--- src/rtl/xor_bitwise_stream_if.sv ---
// Stream bundle for xor_bitwise_stream.
// Input beat, result beat and both handshakes.
interface xor_bitwise_stream_if #(
  parameter int N     = 16,
  parameter int CNT_W = 8
);
  logic             in_valid;
  logic             in_ready;
  logic [N-1:0]     in_a;
  logic [N-1:0]     in_b;
  logic [1:0]       in_op;
  logic             in_last;
  logic             out_valid;
  logic             out_ready;
  logic [N-1:0]     out_f;
  logic             out_par;
  logic [CNT_W-1:0] out_cnt;

  modport master (
    output in_valid, in_a, in_b,
    output in_op, in_last, out_ready,
    input  in_ready, out_valid,
    input  out_f, out_par, out_cnt
  );

  modport slave (
    input  in_valid, in_a, in_b,
    input  in_op, in_last, out_ready,
    output in_ready, out_valid,
    output out_f, out_par, out_cnt
  );
endinterface

--- src/rtl/xor_bitwise_stream.sv ---
// Registered XOR/XNOR/AND/accumulate stage
// with parity and saturating frame counter.
module xor_bitwise_stream #(
  parameter int N     = 16,
  parameter int CNT_W = 8
) (
  input logic clk,
  input logic rst,
  xor_bitwise_stream_if.slave s
);

  typedef enum logic {
    IDLE,
    ACCUM
  } state_t;

  localparam logic [CNT_W-1:0] CNT_MAX = '1;
  localparam logic [CNT_W-1:0] CNT_ONE =
    CNT_W'(1);

  state_t           state_q, state_d;
  logic [N-1:0]     acc_q, acc_d;
  logic [CNT_W-1:0] cnt_q, cnt_d;
  logic             out_valid_q, out_valid_d;
  logic [N-1:0]     out_f_q, out_f_d;
  logic             out_par_q, out_par_d;
  logic [CNT_W-1:0] out_cnt_q, out_cnt_d;

  logic             accept;
  logic             emit;
  logic [N-1:0]     ab;
  logic [N-1:0]     sum;
  logic [CNT_W-1:0] cnt_inc;
  logic [N-1:0]     f_sel;
  logic [CNT_W-1:0] c_sel;

  assign s.in_ready  = !out_valid_q || s.out_ready;
  assign s.out_valid = out_valid_q;
  assign s.out_f     = out_f_q;
  assign s.out_par   = out_par_q;
  assign s.out_cnt   = out_cnt_q;

  assign accept  = s.in_valid && s.in_ready;
  assign ab      = s.in_a ^ s.in_b;
  assign sum     = acc_q ^ ab;
  assign cnt_inc = (cnt_q == CNT_MAX) ?
                   cnt_q : cnt_q + CNT_ONE;

  always_comb begin
    state_d     = state_q;
    acc_d       = acc_q;
    cnt_d       = cnt_q;
    out_valid_d = out_valid_q;
    out_f_d     = out_f_q;
    out_par_d   = out_par_q;
    out_cnt_d   = out_cnt_q;
    emit        = 1'b0;
    f_sel       = ab;
    c_sel       = CNT_ONE;

    if (s.out_ready) out_valid_d = 1'b0;

    if (accept) begin
      unique case (1'b1)
        (s.in_op == 2'd0): emit = 1'b1;
        (s.in_op == 2'd1): begin
          emit  = 1'b1;
          f_sel = ~ab;
        end
        (s.in_op == 2'd2): begin
          emit  = 1'b1;
          f_sel = s.in_a & s.in_b;
        end
        (s.in_op == 2'd3): begin
          if (state_q == IDLE) begin
            if (s.in_last) begin
              emit = 1'b1;
            end else begin
              acc_d   = ab;
              cnt_d   = CNT_ONE;
              state_d = ACCUM;
            end
          end else if (s.in_last) begin
            emit    = 1'b1;
            f_sel   = sum;
            c_sel   = cnt_inc;
            acc_d   = '0;
            cnt_d   = '0;
            state_d = IDLE;
          end else begin
            acc_d = sum;
            cnt_d = cnt_inc;
          end
        end
        default: ;
      endcase
    end

    if (emit) begin
      out_valid_d = 1'b1;
      out_f_d     = f_sel;
      out_par_d   = ^f_sel;
      out_cnt_d   = c_sel;
    end
  end

  always_ff @(posedge clk) begin
    if (rst) begin
      state_q     <= IDLE;
      acc_q       <= '0;
      cnt_q       <= '0;
      out_valid_q <= 1'b0;
      out_f_q     <= '0;
      out_par_q   <= 1'b0;
      out_cnt_q   <= '0;
    end else begin
      state_q     <= state_d;
      acc_q       <= acc_d;
      cnt_q       <= cnt_d;
      out_valid_q <= out_valid_d;
      out_f_q     <= out_f_d;
      out_par_q   <= out_par_d;
      out_cnt_q   <= out_cnt_d;
    end
  end

endmodule
--- src/flat_wrapper.sv ---
// flat-port wrapper written by rule: the top's interface ports become plain ports
module xor_bitwise_stream_flat 
#(
  parameter int N     = 16,
  parameter int CNT_W = 8
)
  (clk, rst, s_in_valid, s_in_a, s_in_b, s_in_op, s_in_last, s_out_ready, s_in_ready, s_out_valid, s_out_f, s_out_par, s_out_cnt);
  xor_bitwise_stream_if #(.N(N), .CNT_W(CNT_W)) s_i ();
  input logic clk;
  input logic rst;
  input wire logic [$bits(s_i.in_valid)-1:0] s_in_valid;
  input wire logic [$bits(s_i.in_a)-1:0] s_in_a;
  input wire logic [$bits(s_i.in_b)-1:0] s_in_b;
  input wire logic [$bits(s_i.in_op)-1:0] s_in_op;
  input wire logic [$bits(s_i.in_last)-1:0] s_in_last;
  input wire logic [$bits(s_i.out_ready)-1:0] s_out_ready;
  output wire logic [$bits(s_i.in_ready)-1:0] s_in_ready;
  output wire logic [$bits(s_i.out_valid)-1:0] s_out_valid;
  output wire logic [$bits(s_i.out_f)-1:0] s_out_f;
  output wire logic [$bits(s_i.out_par)-1:0] s_out_par;
  output wire logic [$bits(s_i.out_cnt)-1:0] s_out_cnt;
  assign s_i.in_valid = s_in_valid;
  assign s_i.in_a = s_in_a;
  assign s_i.in_b = s_in_b;
  assign s_i.in_op = s_in_op;
  assign s_i.in_last = s_in_last;
  assign s_i.out_ready = s_out_ready;
  assign s_in_ready = s_i.in_ready;
  assign s_out_valid = s_i.out_valid;
  assign s_out_f = s_i.out_f;
  assign s_out_par = s_i.out_par;
  assign s_out_cnt = s_i.out_cnt;
  xor_bitwise_stream #(.N(N), .CNT_W(CNT_W)) u_core (.clk(clk), .rst(rst), .s(s_i));
endmodule
--- config.mk ---
export PLATFORM = ihp-sg13g2
export DESIGN_NAME = xor_bitwise_stream_flat
export DESIGN_NICKNAME = d
export VERILOG_FILES = /design/src/rtl/xor_bitwise_stream_if.sv /design/src/rtl/xor_bitwise_stream.sv /design/src/flat_wrapper.sv
export SDC_FILE = /design/constraint.sdc
export NUM_CORES = 1
export LEC_CHECK = 0
export ABC_AREA = 1
export BUFFER_PORTS_ARGS = -buffer_cell sg13g2_buf_2
export CAP_MARGIN = 30
export CORE_UTILIZATION = 45
export DETAILED_ROUTE_END_ITERATION = 16
export GPL_TIMING_DRIVEN = 0
export PLACE_DENSITY = 0.66
export SYNTH_ARGS = -nofsm -noshare
export SYNTH_HDL_FRONTEND = slang
export SYNTH_SLANG_ARGS = --single-unit
--- constraint.sdc ---
create_clock -name clk -period 2.7 [get_ports clk]
set_input_delay 0.135 -clock clk [delete_from_list [all_inputs] [get_ports clk]]
set_output_delay 0.135 -clock clk [all_outputs]
set_load 0.03 [all_outputs]
--- ihp-sg13g2_excerpts/config.mk ---
# Some lines of ihp-sg13g2/config.mk
# The design's config.mk overrides what is set with ?=.
export DONT_USE_CELLS += \
sg13g2_lgcp_1 \
sg13g2_sighold \
sg13g2_slgcp_1 \
sg13g2_dfrbp_2
export MIN_ROUTING_LAYER    ?= Metal2
export MAX_ROUTING_LAYER    ?= Metal5
--- ihp-sg13g2_excerpts/tech.lef ---
# Some lines of ihp-sg13g2/lef/sg13g2_tech.lef
LAYER Metal1
  TYPE ROUTING ;
  DIRECTION HORIZONTAL ;
  PITCH 0.42 ;
  WIDTH 0.16 ;
END Metal1
LAYER Metal2
  TYPE ROUTING ;
  DIRECTION VERTICAL ;
  PITCH 0.48 ;
  WIDTH 0.20 ;
END Metal2
LAYER Metal3
  TYPE ROUTING ;
  DIRECTION HORIZONTAL ;
  PITCH 0.42 ;
  WIDTH 0.20 ;
END Metal3
LAYER Metal4
  TYPE ROUTING ;
  DIRECTION VERTICAL ;
  PITCH 0.48 ;
  WIDTH 0.20 ;
END Metal4
LAYER Metal5
  TYPE ROUTING ;
  DIRECTION HORIZONTAL ;
  PITCH 0.42 ;
  WIDTH 0.20 ;
END Metal5
# Some lines of ihp-sg13g2/lef/sg13g2_stdcell.lef
SITE CoreSite
  CLASS CORE ;
  SIZE 0.48 BY 3.78 ;
END CoreSite
--- ihp-sg13g2_excerpts/setRC.tcl ---
# Some lines of ihp-sg13g2/setRC.tcl
# kohm/um and pF/um, for estimates until the routed wires are extracted.
set_layer_rc -layer Metal2 -resistance 2.53519E-03 -capacitance 1.69121E-04
set_layer_rc -layer Metal3 -resistance 1.54329E-03 -capacitance 1.82832E-04
set_layer_rc -layer Metal4 -resistance 6.31424E-04 -capacitance 1.66454E-04
set_layer_rc -layer Metal5 -resistance 6.84051E-04 -capacitance 8.57431E-05
set_wire_rc -signal -resistance 2.07259E-03 -capacitance 1.73072E-04
set_wire_rc -clock -resistance 2.48603E-03 -capacitance 1.44812E-04
--- ihp-sg13g2_excerpts/cells.lib ---
/* An excerpt, not the whole library; the values are those that the flow read. It holds, for a
   selection of cell families, the type with the most instances after synthesis. Some cells of the
   worst setup path after synthesis are included. Some of that path's arcs have their delay table,
   with only the index points near the path's slews and loads. Everything else is left out. */
/* ihp-sg13g2/lib/sg13g2_stdcell_typ_1p20V_25C.lib */
library (sg13g2_stdcell_typ_1p20V_25C) {
  delay_model : table_lookup;
  capacitive_load_unit (1,pf);
  leakage_power_unit : "1pW";
  time_unit : "1ns";
  voltage_unit : "1V";
  nom_temperature : 25;
  nom_voltage : 1.2;
  operating_conditions (sg13g2_stdcell_typ_1p20V_25C) {
    process : 1;
    temperature : 25;
    voltage : 1.2;
  }
  lu_table_template (TIMING_DELAY_7x7ds1) {
    variable_1 : input_net_transition;
    variable_2 : total_output_net_capacitance;
  }
  cell (sg13g2_a21oi_1) {
    area : 9.072;
    cell_leakage_power : 114.477;
    pin (Y) {
      direction : "output";
      function : "!((A1*A2)+B1)";
    }
    pin (A1) {
      direction : "input";
      capacitance : 0.00301392;
    }
    pin (A2) {
      direction : "input";
      capacitance : 0.00304949;
    }
    pin (B1) {
      direction : "input";
      capacitance : 0.00287829;
    }
  }
  cell (sg13g2_buf_8) {
    area : 23.5872;
    pin (X) {
      direction : "output";
      function : "A";
      timing () {
        related_pin : "A";
        timing_sense : positive_unate;
        timing_type : combinational;
        cell_rise (TIMING_DELAY_7x7ds1) {
          index_1 ("0.0186, 0.0966, 0.174");
          index_2 ("0.001, 0.1872");
          values ( \
            "0.0558704, 0.128711", \
            "0.0936785, 0.167695", \
            "0.118276, 0.194256" \
          );
        }
      }
    }
    pin (A) {
      direction : "input";
      capacitance : 0.00856578;
    }
  }
  cell (sg13g2_dfrbpq_1) {
    area : 48.9888;
    pin (Q) {
      direction : "output";
      function : "IQ";
      timing () {
        related_pin : "CLK";
        timing_sense : non_unate;
        timing_type : rising_edge;
        cell_fall (TIMING_DELAY_7x7ds1) {
          index_1 ("0.0186, 0.0966");
          index_2 ("0.0234, 0.039");
          values ( \
            "0.209118, 0.243731", \
            "0.246853, 0.281603" \
          );
        }
      }
    }
    pin (CLK) {
      direction : "input";
      capacitance : 0.00276968;
    }
    pin (D) {
      direction : "input";
      capacitance : 0.00141962;
    }
    pin (RESET_B) {
      direction : "input";
      capacitance : 0.00508666;
    }
    ff (IQ,IQN) {
      clear : "RESET_B'";
      clocked_on : "CLK";
      next_state : "D";
    }
  }
  cell (sg13g2_inv_1) {
    area : 5.4432;
    cell_leakage_power : 63.0032;
    pin (Y) {
      direction : "output";
      function : "!(A)";
    }
    pin (A) {
      direction : "input";
      capacitance : 0.00286745;
    }
  }
  cell (sg13g2_nand2_1) {
    area : 7.2576;
    cell_leakage_power : 81.2456;
    pin (Y) {
      direction : "output";
      function : "!(A*B)";
    }
    pin (A) {
      direction : "input";
      capacitance : 0.00288593;
    }
    pin (B) {
      direction : "input";
      capacitance : 0.00297812;
    }
  }
  cell (sg13g2_nand2_2) {
    area : 10.8864;
    pin (Y) {
      direction : "output";
      function : "!(A*B)";
      timing () {
        related_pin : "A";
        timing_sense : negative_unate;
        timing_type : combinational;
        cell_rise (TIMING_DELAY_7x7ds1) {
          index_1 ("0.0186, 0.0966, 0.174, 0.3294");
          index_2 ("0.001, 0.0468, 0.078");
          values ( \
            "0.0204448, 0.0866931, 0.130066", \
            "0.0389719, 0.129352, 0.17423", \
            "0.0479238, 0.162963, 0.213153", \
            "0.0586559, 0.215349, 0.278572" \
          );
        }
        cell_fall (TIMING_DELAY_7x7ds1) {
          index_1 ("0.0186, 0.0966, 0.174");
          index_2 ("0.001, 0.0468, 0.078");
          values ( \
            "0.027759, 0.128487, 0.194985", \
            "0.0486642, 0.169885, 0.237191", \
            "0.0604594, 0.205843, 0.277278" \
          );
        }
      }
    }
    pin (A) {
      direction : "input";
      capacitance : 0.00559162;
    }
    pin (B) {
      direction : "input";
      capacitance : 0.00571313;
    }
  }
  cell (sg13g2_nor2b_2) {
    area : 12.7008;
    pin (Y) {
      direction : "output";
      function : "!(A+!B_N)";
      timing () {
        related_pin : "A";
        timing_sense : negative_unate;
        timing_type : combinational;
        cell_rise (TIMING_DELAY_7x7ds1) {
          index_1 ("0.0186, 0.0966");
          index_2 ("0.001, 0.0468, 0.078");
          values ( \
            "0.0307219, 0.166918, 0.257092", \
            "0.0513053, 0.202243, 0.292557" \
          );
        }
      }
    }
    pin (A) {
      direction : "input";
      capacitance : 0.00567165;
    }
    pin (B_N) {
      direction : "input";
      capacitance : 0.00268047;
    }
  }
  cell (sg13g2_xnor2_1) {
    area : 14.5152;
    pin (Y) {
      direction : "output";
      function : "!(A^B)";
      timing () {
        related_pin : "B";
        timing_sense : non_unate;
        timing_type : combinational;
        cell_rise (TIMING_DELAY_7x7ds1) {
          index_1 ("0.0966, 0.174, 0.3294");
          index_2 ("0.001, 0.0234");
          values ( \
            "0.0754391, 0.216223", \
            "0.0931871, 0.250497", \
            "0.117208, 0.310498" \
          );
        }
      }
    }
    pin (A) {
      direction : "input";
      capacitance : 0.00562179;
    }
    pin (B) {
      direction : "input";
      capacitance : 0.00508831;
    }
  }
}
# Use of the excerpt's cells after synthesis
[synth_cell_usage] cell="nand2_1" n=117 total_area_um2=849.1
[synth_cell_usage] cell="a21oi_1" n=59 total_area_um2=535.2
[synth_cell_usage] cell="inv_1" n=57 total_area_um2=310.3
[synth_cell_usage] cell="dfrbpq_1" n=51 total_area_um2=2498.4
[synth_cell_usage] cell="xnor2_1" n=42 total_area_um2=609.6
[synth_cell_usage] cell="nand2_2" n=21 total_area_um2=228.6
[synth_cell_usage] cell="buf_8" n=5 total_area_um2=117.9
[synth_cell_usage] cell="nor2b_2" n=5 total_area_um2=63.5
[synth_cell_usage] cell="other types (17)" n=151 total_area_um2=1405.6
[synth_cell_usage] cell="all cells" n=508 total_area_um2=6618.4

# Slew, load and delay along the worst setup path after synthesis
# No wires, ideal clock.
[synth_launch] kind="register -> register" launch_clock_arrival_ns=0.0000
[synth_path_arcs] cell="dfrbpq_1" pins="CLK -> Q" edge_in_out="rise -> fall" input_slew_ns=0.0000 output_load_pF=0.0355 cell_delay_ns=0.2269
[synth_path_arcs] cell="nand2_2" pins="B -> Y" edge_in_out="fall -> rise" input_slew_ns=0.1146 output_load_pF=0.0388 cell_delay_ns=0.1258
[synth_path_arcs] cell="nand2_2" pins="A -> Y" edge_in_out="rise -> fall" input_slew_ns=0.1047 output_load_pF=0.0084 cell_delay_ns=0.0700
[synth_path_arcs] cell="buf_8" pins="A -> X" edge_in_out="fall -> fall" input_slew_ns=0.0521 output_load_pF=0.0373 cell_delay_ns=0.0919
[synth_path_arcs] cell="nor2b_2" pins="A -> Y" edge_in_out="fall -> rise" input_slew_ns=0.0305 output_load_pF=0.0087 cell_delay_ns=0.0572
[synth_path_arcs] cell="buf_8" pins="A -> X" edge_in_out="rise -> rise" input_slew_ns=0.0556 output_load_pF=0.0319 cell_delay_ns=0.0860
[synth_path_arcs] cell="nand2_2" pins="A -> Y" edge_in_out="rise -> fall" input_slew_ns=0.0309 output_load_pF=0.0305 cell_delay_ns=0.0981
[synth_path_arcs] cell="nand2_2" pins="A -> Y" edge_in_out="fall -> rise" input_slew_ns=0.1011 output_load_pF=0.0031 cell_delay_ns=0.0437
[synth_path_arcs] cell="nand3_1" pins="C -> Y" edge_in_out="rise -> fall" input_slew_ns=0.0333 output_load_pF=0.0130 cell_delay_ns=0.1348
[synth_path_arcs] cell="xnor2_1" pins="B -> Y" edge_in_out="fall -> rise" input_slew_ns=0.1301 output_load_pF=0.0116 cell_delay_ns=0.1532
[synth_path_arcs] cell="nand2_2" pins="B -> Y" edge_in_out="rise -> fall" input_slew_ns=0.1378 output_load_pF=0.0055 cell_delay_ns=0.0764
[synth_path_arcs] cell="nand2_2" pins="B -> Y" edge_in_out="fall -> rise" input_slew_ns=0.0421 output_load_pF=0.0081 cell_delay_ns=0.0430
[synth_path_arcs] cell="xor2_1" pins="B -> X" edge_in_out="rise -> rise" input_slew_ns=0.0342 output_load_pF=0.0029 cell_delay_ns=0.0922
[synth_path_arcs] cell="nand2_1" pins="A -> Y" edge_in_out="rise -> fall" input_slew_ns=0.0541 output_load_pF=0.0026 cell_delay_ns=0.0480
[synth_path_arcs] cell="nor2b_2" pins="B_N -> Y" edge_in_out="fall -> fall" input_slew_ns=0.0345 output_load_pF=0.0055 cell_delay_ns=0.0835
[synth_path_arcs] cell="nor2b_2" pins="A -> Y" edge_in_out="fall -> rise" input_slew_ns=0.0269 output_load_pF=0.0014 cell_delay_ns=0.0341
[synth_capture] t_arrival_ns=1.4647 t_required_ns=2.5824 path_slack_ns=1.1177

==> run summary <==
min cycle time layout - 2.254 ns
grt ovf - 0
# DRC - 0
total negative slack - 0 ns
final hold slack - 0.1169 ns
initial antenna violation count - 0
final hold vios - 0
Worst-path clk slew - 0.05 ns
area added between synthesis and finish - 19.16%
area leader, netlist - dfrbpq_1
Final period util - 83.49%
largest family of logic cells by synthesized area - simple AND/OR/NAND/NOR gates
drt first pass iters - 4
number of global-route vias before repair - 3675
vias per cell - 5.445
Synth Warn # - 1
multi-input combinational cell area - 3493 um2
clock sinks - 51
Post-CTS Repair Setup Buffers - 0
crit-path max FO - 8
core area - 14170 um2
# H-tree levels - 3
I/O pin count - 66
hold buffers post-CTS - 0
Worst Setup End Kind - flip-flop
Post-Layout Cell Count - 659
Metal3 routed WL - 7048 um
fill cell total of the finished layout - 864
share of the synthesized area in the top cell type - 37.75%
post-detailed-routing wire length - 14410 um
Metal4 wire length - 462 um
XOR/XNOR Fraction of Synth Area - 11.19%
RSZ-0062 raised after global routing - no
dpl hpwl - 11570 um
Slew @ Worst Pin - 0.3238 ns
ant diodes - 0
vias - 3588
post-synthesis compound-gate area fraction - 17.18%
Final setup viols - 0
clock root cell - buf_4
first-pass GRT wire length - 22520 um
pins over their fanout limit - 0
Placer Congestion - 0.5007
FF/Latch Area - 2498 um2
Critical Path Start Type - flip-flop
Starting Density - 46.70%
Num CTS Buffers - 9
Post-Route Utilization - 55.65%
VDD IR max - 4.424 mV
worst-skew pair later-pin latency - 0.24 ns
largest cells by area after synthesis - dfrbpq_1 38%, nand2_1 13%, xnor2_1 9.2%
remaining antenna violation count after routing - 0
Leak Pwr - 0.4199 uW
share of cells above drive strength 1 - 17.45%
power consumption - 1801 uW
pin count of the biggest net entering global routing - 9
die height - 156.3 um
PwrDens - 228.3 nW/um2
Synth Area per Inst - 13.03 um2
maximum root-to-sink buffer count - 2
arrival time worst endpoint - 2.38 ns
crit path kind - reg2reg
width of the die - 156.3 um
worst relative slew slack - 87.09%
commonest non-fill, non-tap cell in the layout - nand2_1
initial DRC count - 160
Rows - 31
Placed Cells incl. Taps - 645
CTS tree - done
die area - 24420 um2
I/O Buffers - 64
clk_skew - 0.006311 ns
Metal2 Wirelength - 6900 um
register area share after synthesis - 37.75%
multiplexer share of the synthesized area - 0%
post-synthesis instance total - 508
most frequent cells in the layout - 117 x nand2_1, 64 x buf_2, 62 x inv_1
max cap viols - 0
WP data required - 2.82 ns
Syn Std Cell Area - 6619 um2
Wirelength per Cell - 21.87 um
fmax - 443.6 MHz
Hold/Removal Path Class - in2reg
Netlist cell types - 25
status - complete, no violations
Layout Nets - 695
Tapcells - 0
overall routing resource usage - 8.130%
Slew Viols, Final - 0
flops & latches, synth - 51
CTS-repair resized insts - 0
Simple-Gate Fraction of Synth Area - 24.40%
-- routing by layer --
layer,up-vias,global-route usage (%),part of all wire (%)
Metal5,-,0,0
Metal4,0,0,3.2
Metal3,82,14.42,49
Metal2,1591,18.47,48
Metal1,1915,-,-
-- final timing paths --
check | from | to | slack, ns | cells past startpoint
min reg2reg | u_core.s.out_cnt[7]$_SDFFE_PP0P_ | u_core.s.out_cnt[7]$_SDFFE_PP0P_ | 0.30 | 2
min | s_out_ready | u_core.s.out_valid$_SDFFE_PP0P_ | 0.12 | 4
max | u_core.s.out_valid$_SDFFE_PP0P_ | u_core.s.out_par$_SDFFE_PP0P_ | 0.45 | 18
max reg2reg | u_core.s.out_valid$_SDFFE_PP0P_ | u_core.s.out_par$_SDFFE_PP0P_ | 0.45 | 18
-- kinds of logic (layout without fill, tap and decap cells) --
family	Yosys count	count (layout)
AO/OA/AOI/OAI	122	122
XOR/XNOR	51	51
buffers and inverters	84	185
flip-flops	51	51
other	1	51
AND/OR/NAND/NOR	199	199
-- cell usage after synthesis --
| master | number |
|---|---|
| buf_4 | 4 |
| nand2b_2 | 1 |
| a221oi_1 | 1 |
| buf_8 | 5 |
| nor2_1 | 27 |
| xor2_1 | 9 |
| nand3_1 | 22 |
| a22oi_1 | 14 |
| inv_4 | 1 |
| nand2_1 | 117 |
| buf_1 | 14 |
| inv_1 | 57 |
| nand2b_1 | 1 |
| a21oi_1 | 59 |
| tiehi | 1 |
| inv_2 | 3 |
| o21ai_1 | 48 |
| nand2_2 | 21 |
| nor2_2 | 1 |
| nor2b_2 | 5 |
| dfrbpq_1 | 51 |
| nor3_2 | 1 |
| xnor2_1 | 42 |
| and2_1 | 2 |
| nor3_1 | 1 |
-- sequential cells by signal, indices dropped and copies added (netlist names) --
| signal | count |
|---|---|
| u_core.acc_q | 16 |
| u_core.s.out_f | 16 |
| u_core.cnt_q | 8 |
| u_core.s.out_cnt | 8 |
| u_core.s.out_par | 1 |
| u_core.s.out_valid | 1 |
| u_core.state_q | 1 |
-- through the flow --
step                instance area (um2)  setup WS [ns]
finish                             7887         0.4458
global route                       7887         0.2404
CTS                                7887         0.4342
detailed placement                 7729         0.4174
global placement                   7562         0.9709
floorplan                          6982          1.118
-- power breakdown --
part / switching (uW) / internal [uW] / total (uW)
Clock: 177 / 129 / 306
Combinational: 253 / 169 / 422
Sequential: 12.0 / 1060 / 1070
-- final cells by class --
type | instances | share of cell area (%)
plain buffers | 23 | 3.520
clock buffers | 9 | 1.656
clock inverters | 5 | 0.3451
inverters | 61 | 4.348
multi-input cells | 372 | 44.28
flip-flops and latches | 51 | 31.68
tie cells | 51 | 4.693
repair buffers | 87 | 9.478
-- critical path: stages, from the launching register on --
cell	delay [ns]
dfrbpq_1	0.19
nand2_2	0.05
nand2_2	0.06
buf_8	0.09
buf_1	0.18
nor3_2	0.10
buf_4	0.12
buf_1	0.18
buf_8	0.13
buf_1	0.23
nand2_1	0.10
nand3_1	0.11
xor2_1	0.15
nand2_1	0.08
nand2_2	0.05
xnor2_1	0.10
nand2_1	0.07
nor2b_2	0.09
nor2b_2	0.04
Power figures use the tool's default switching activity.
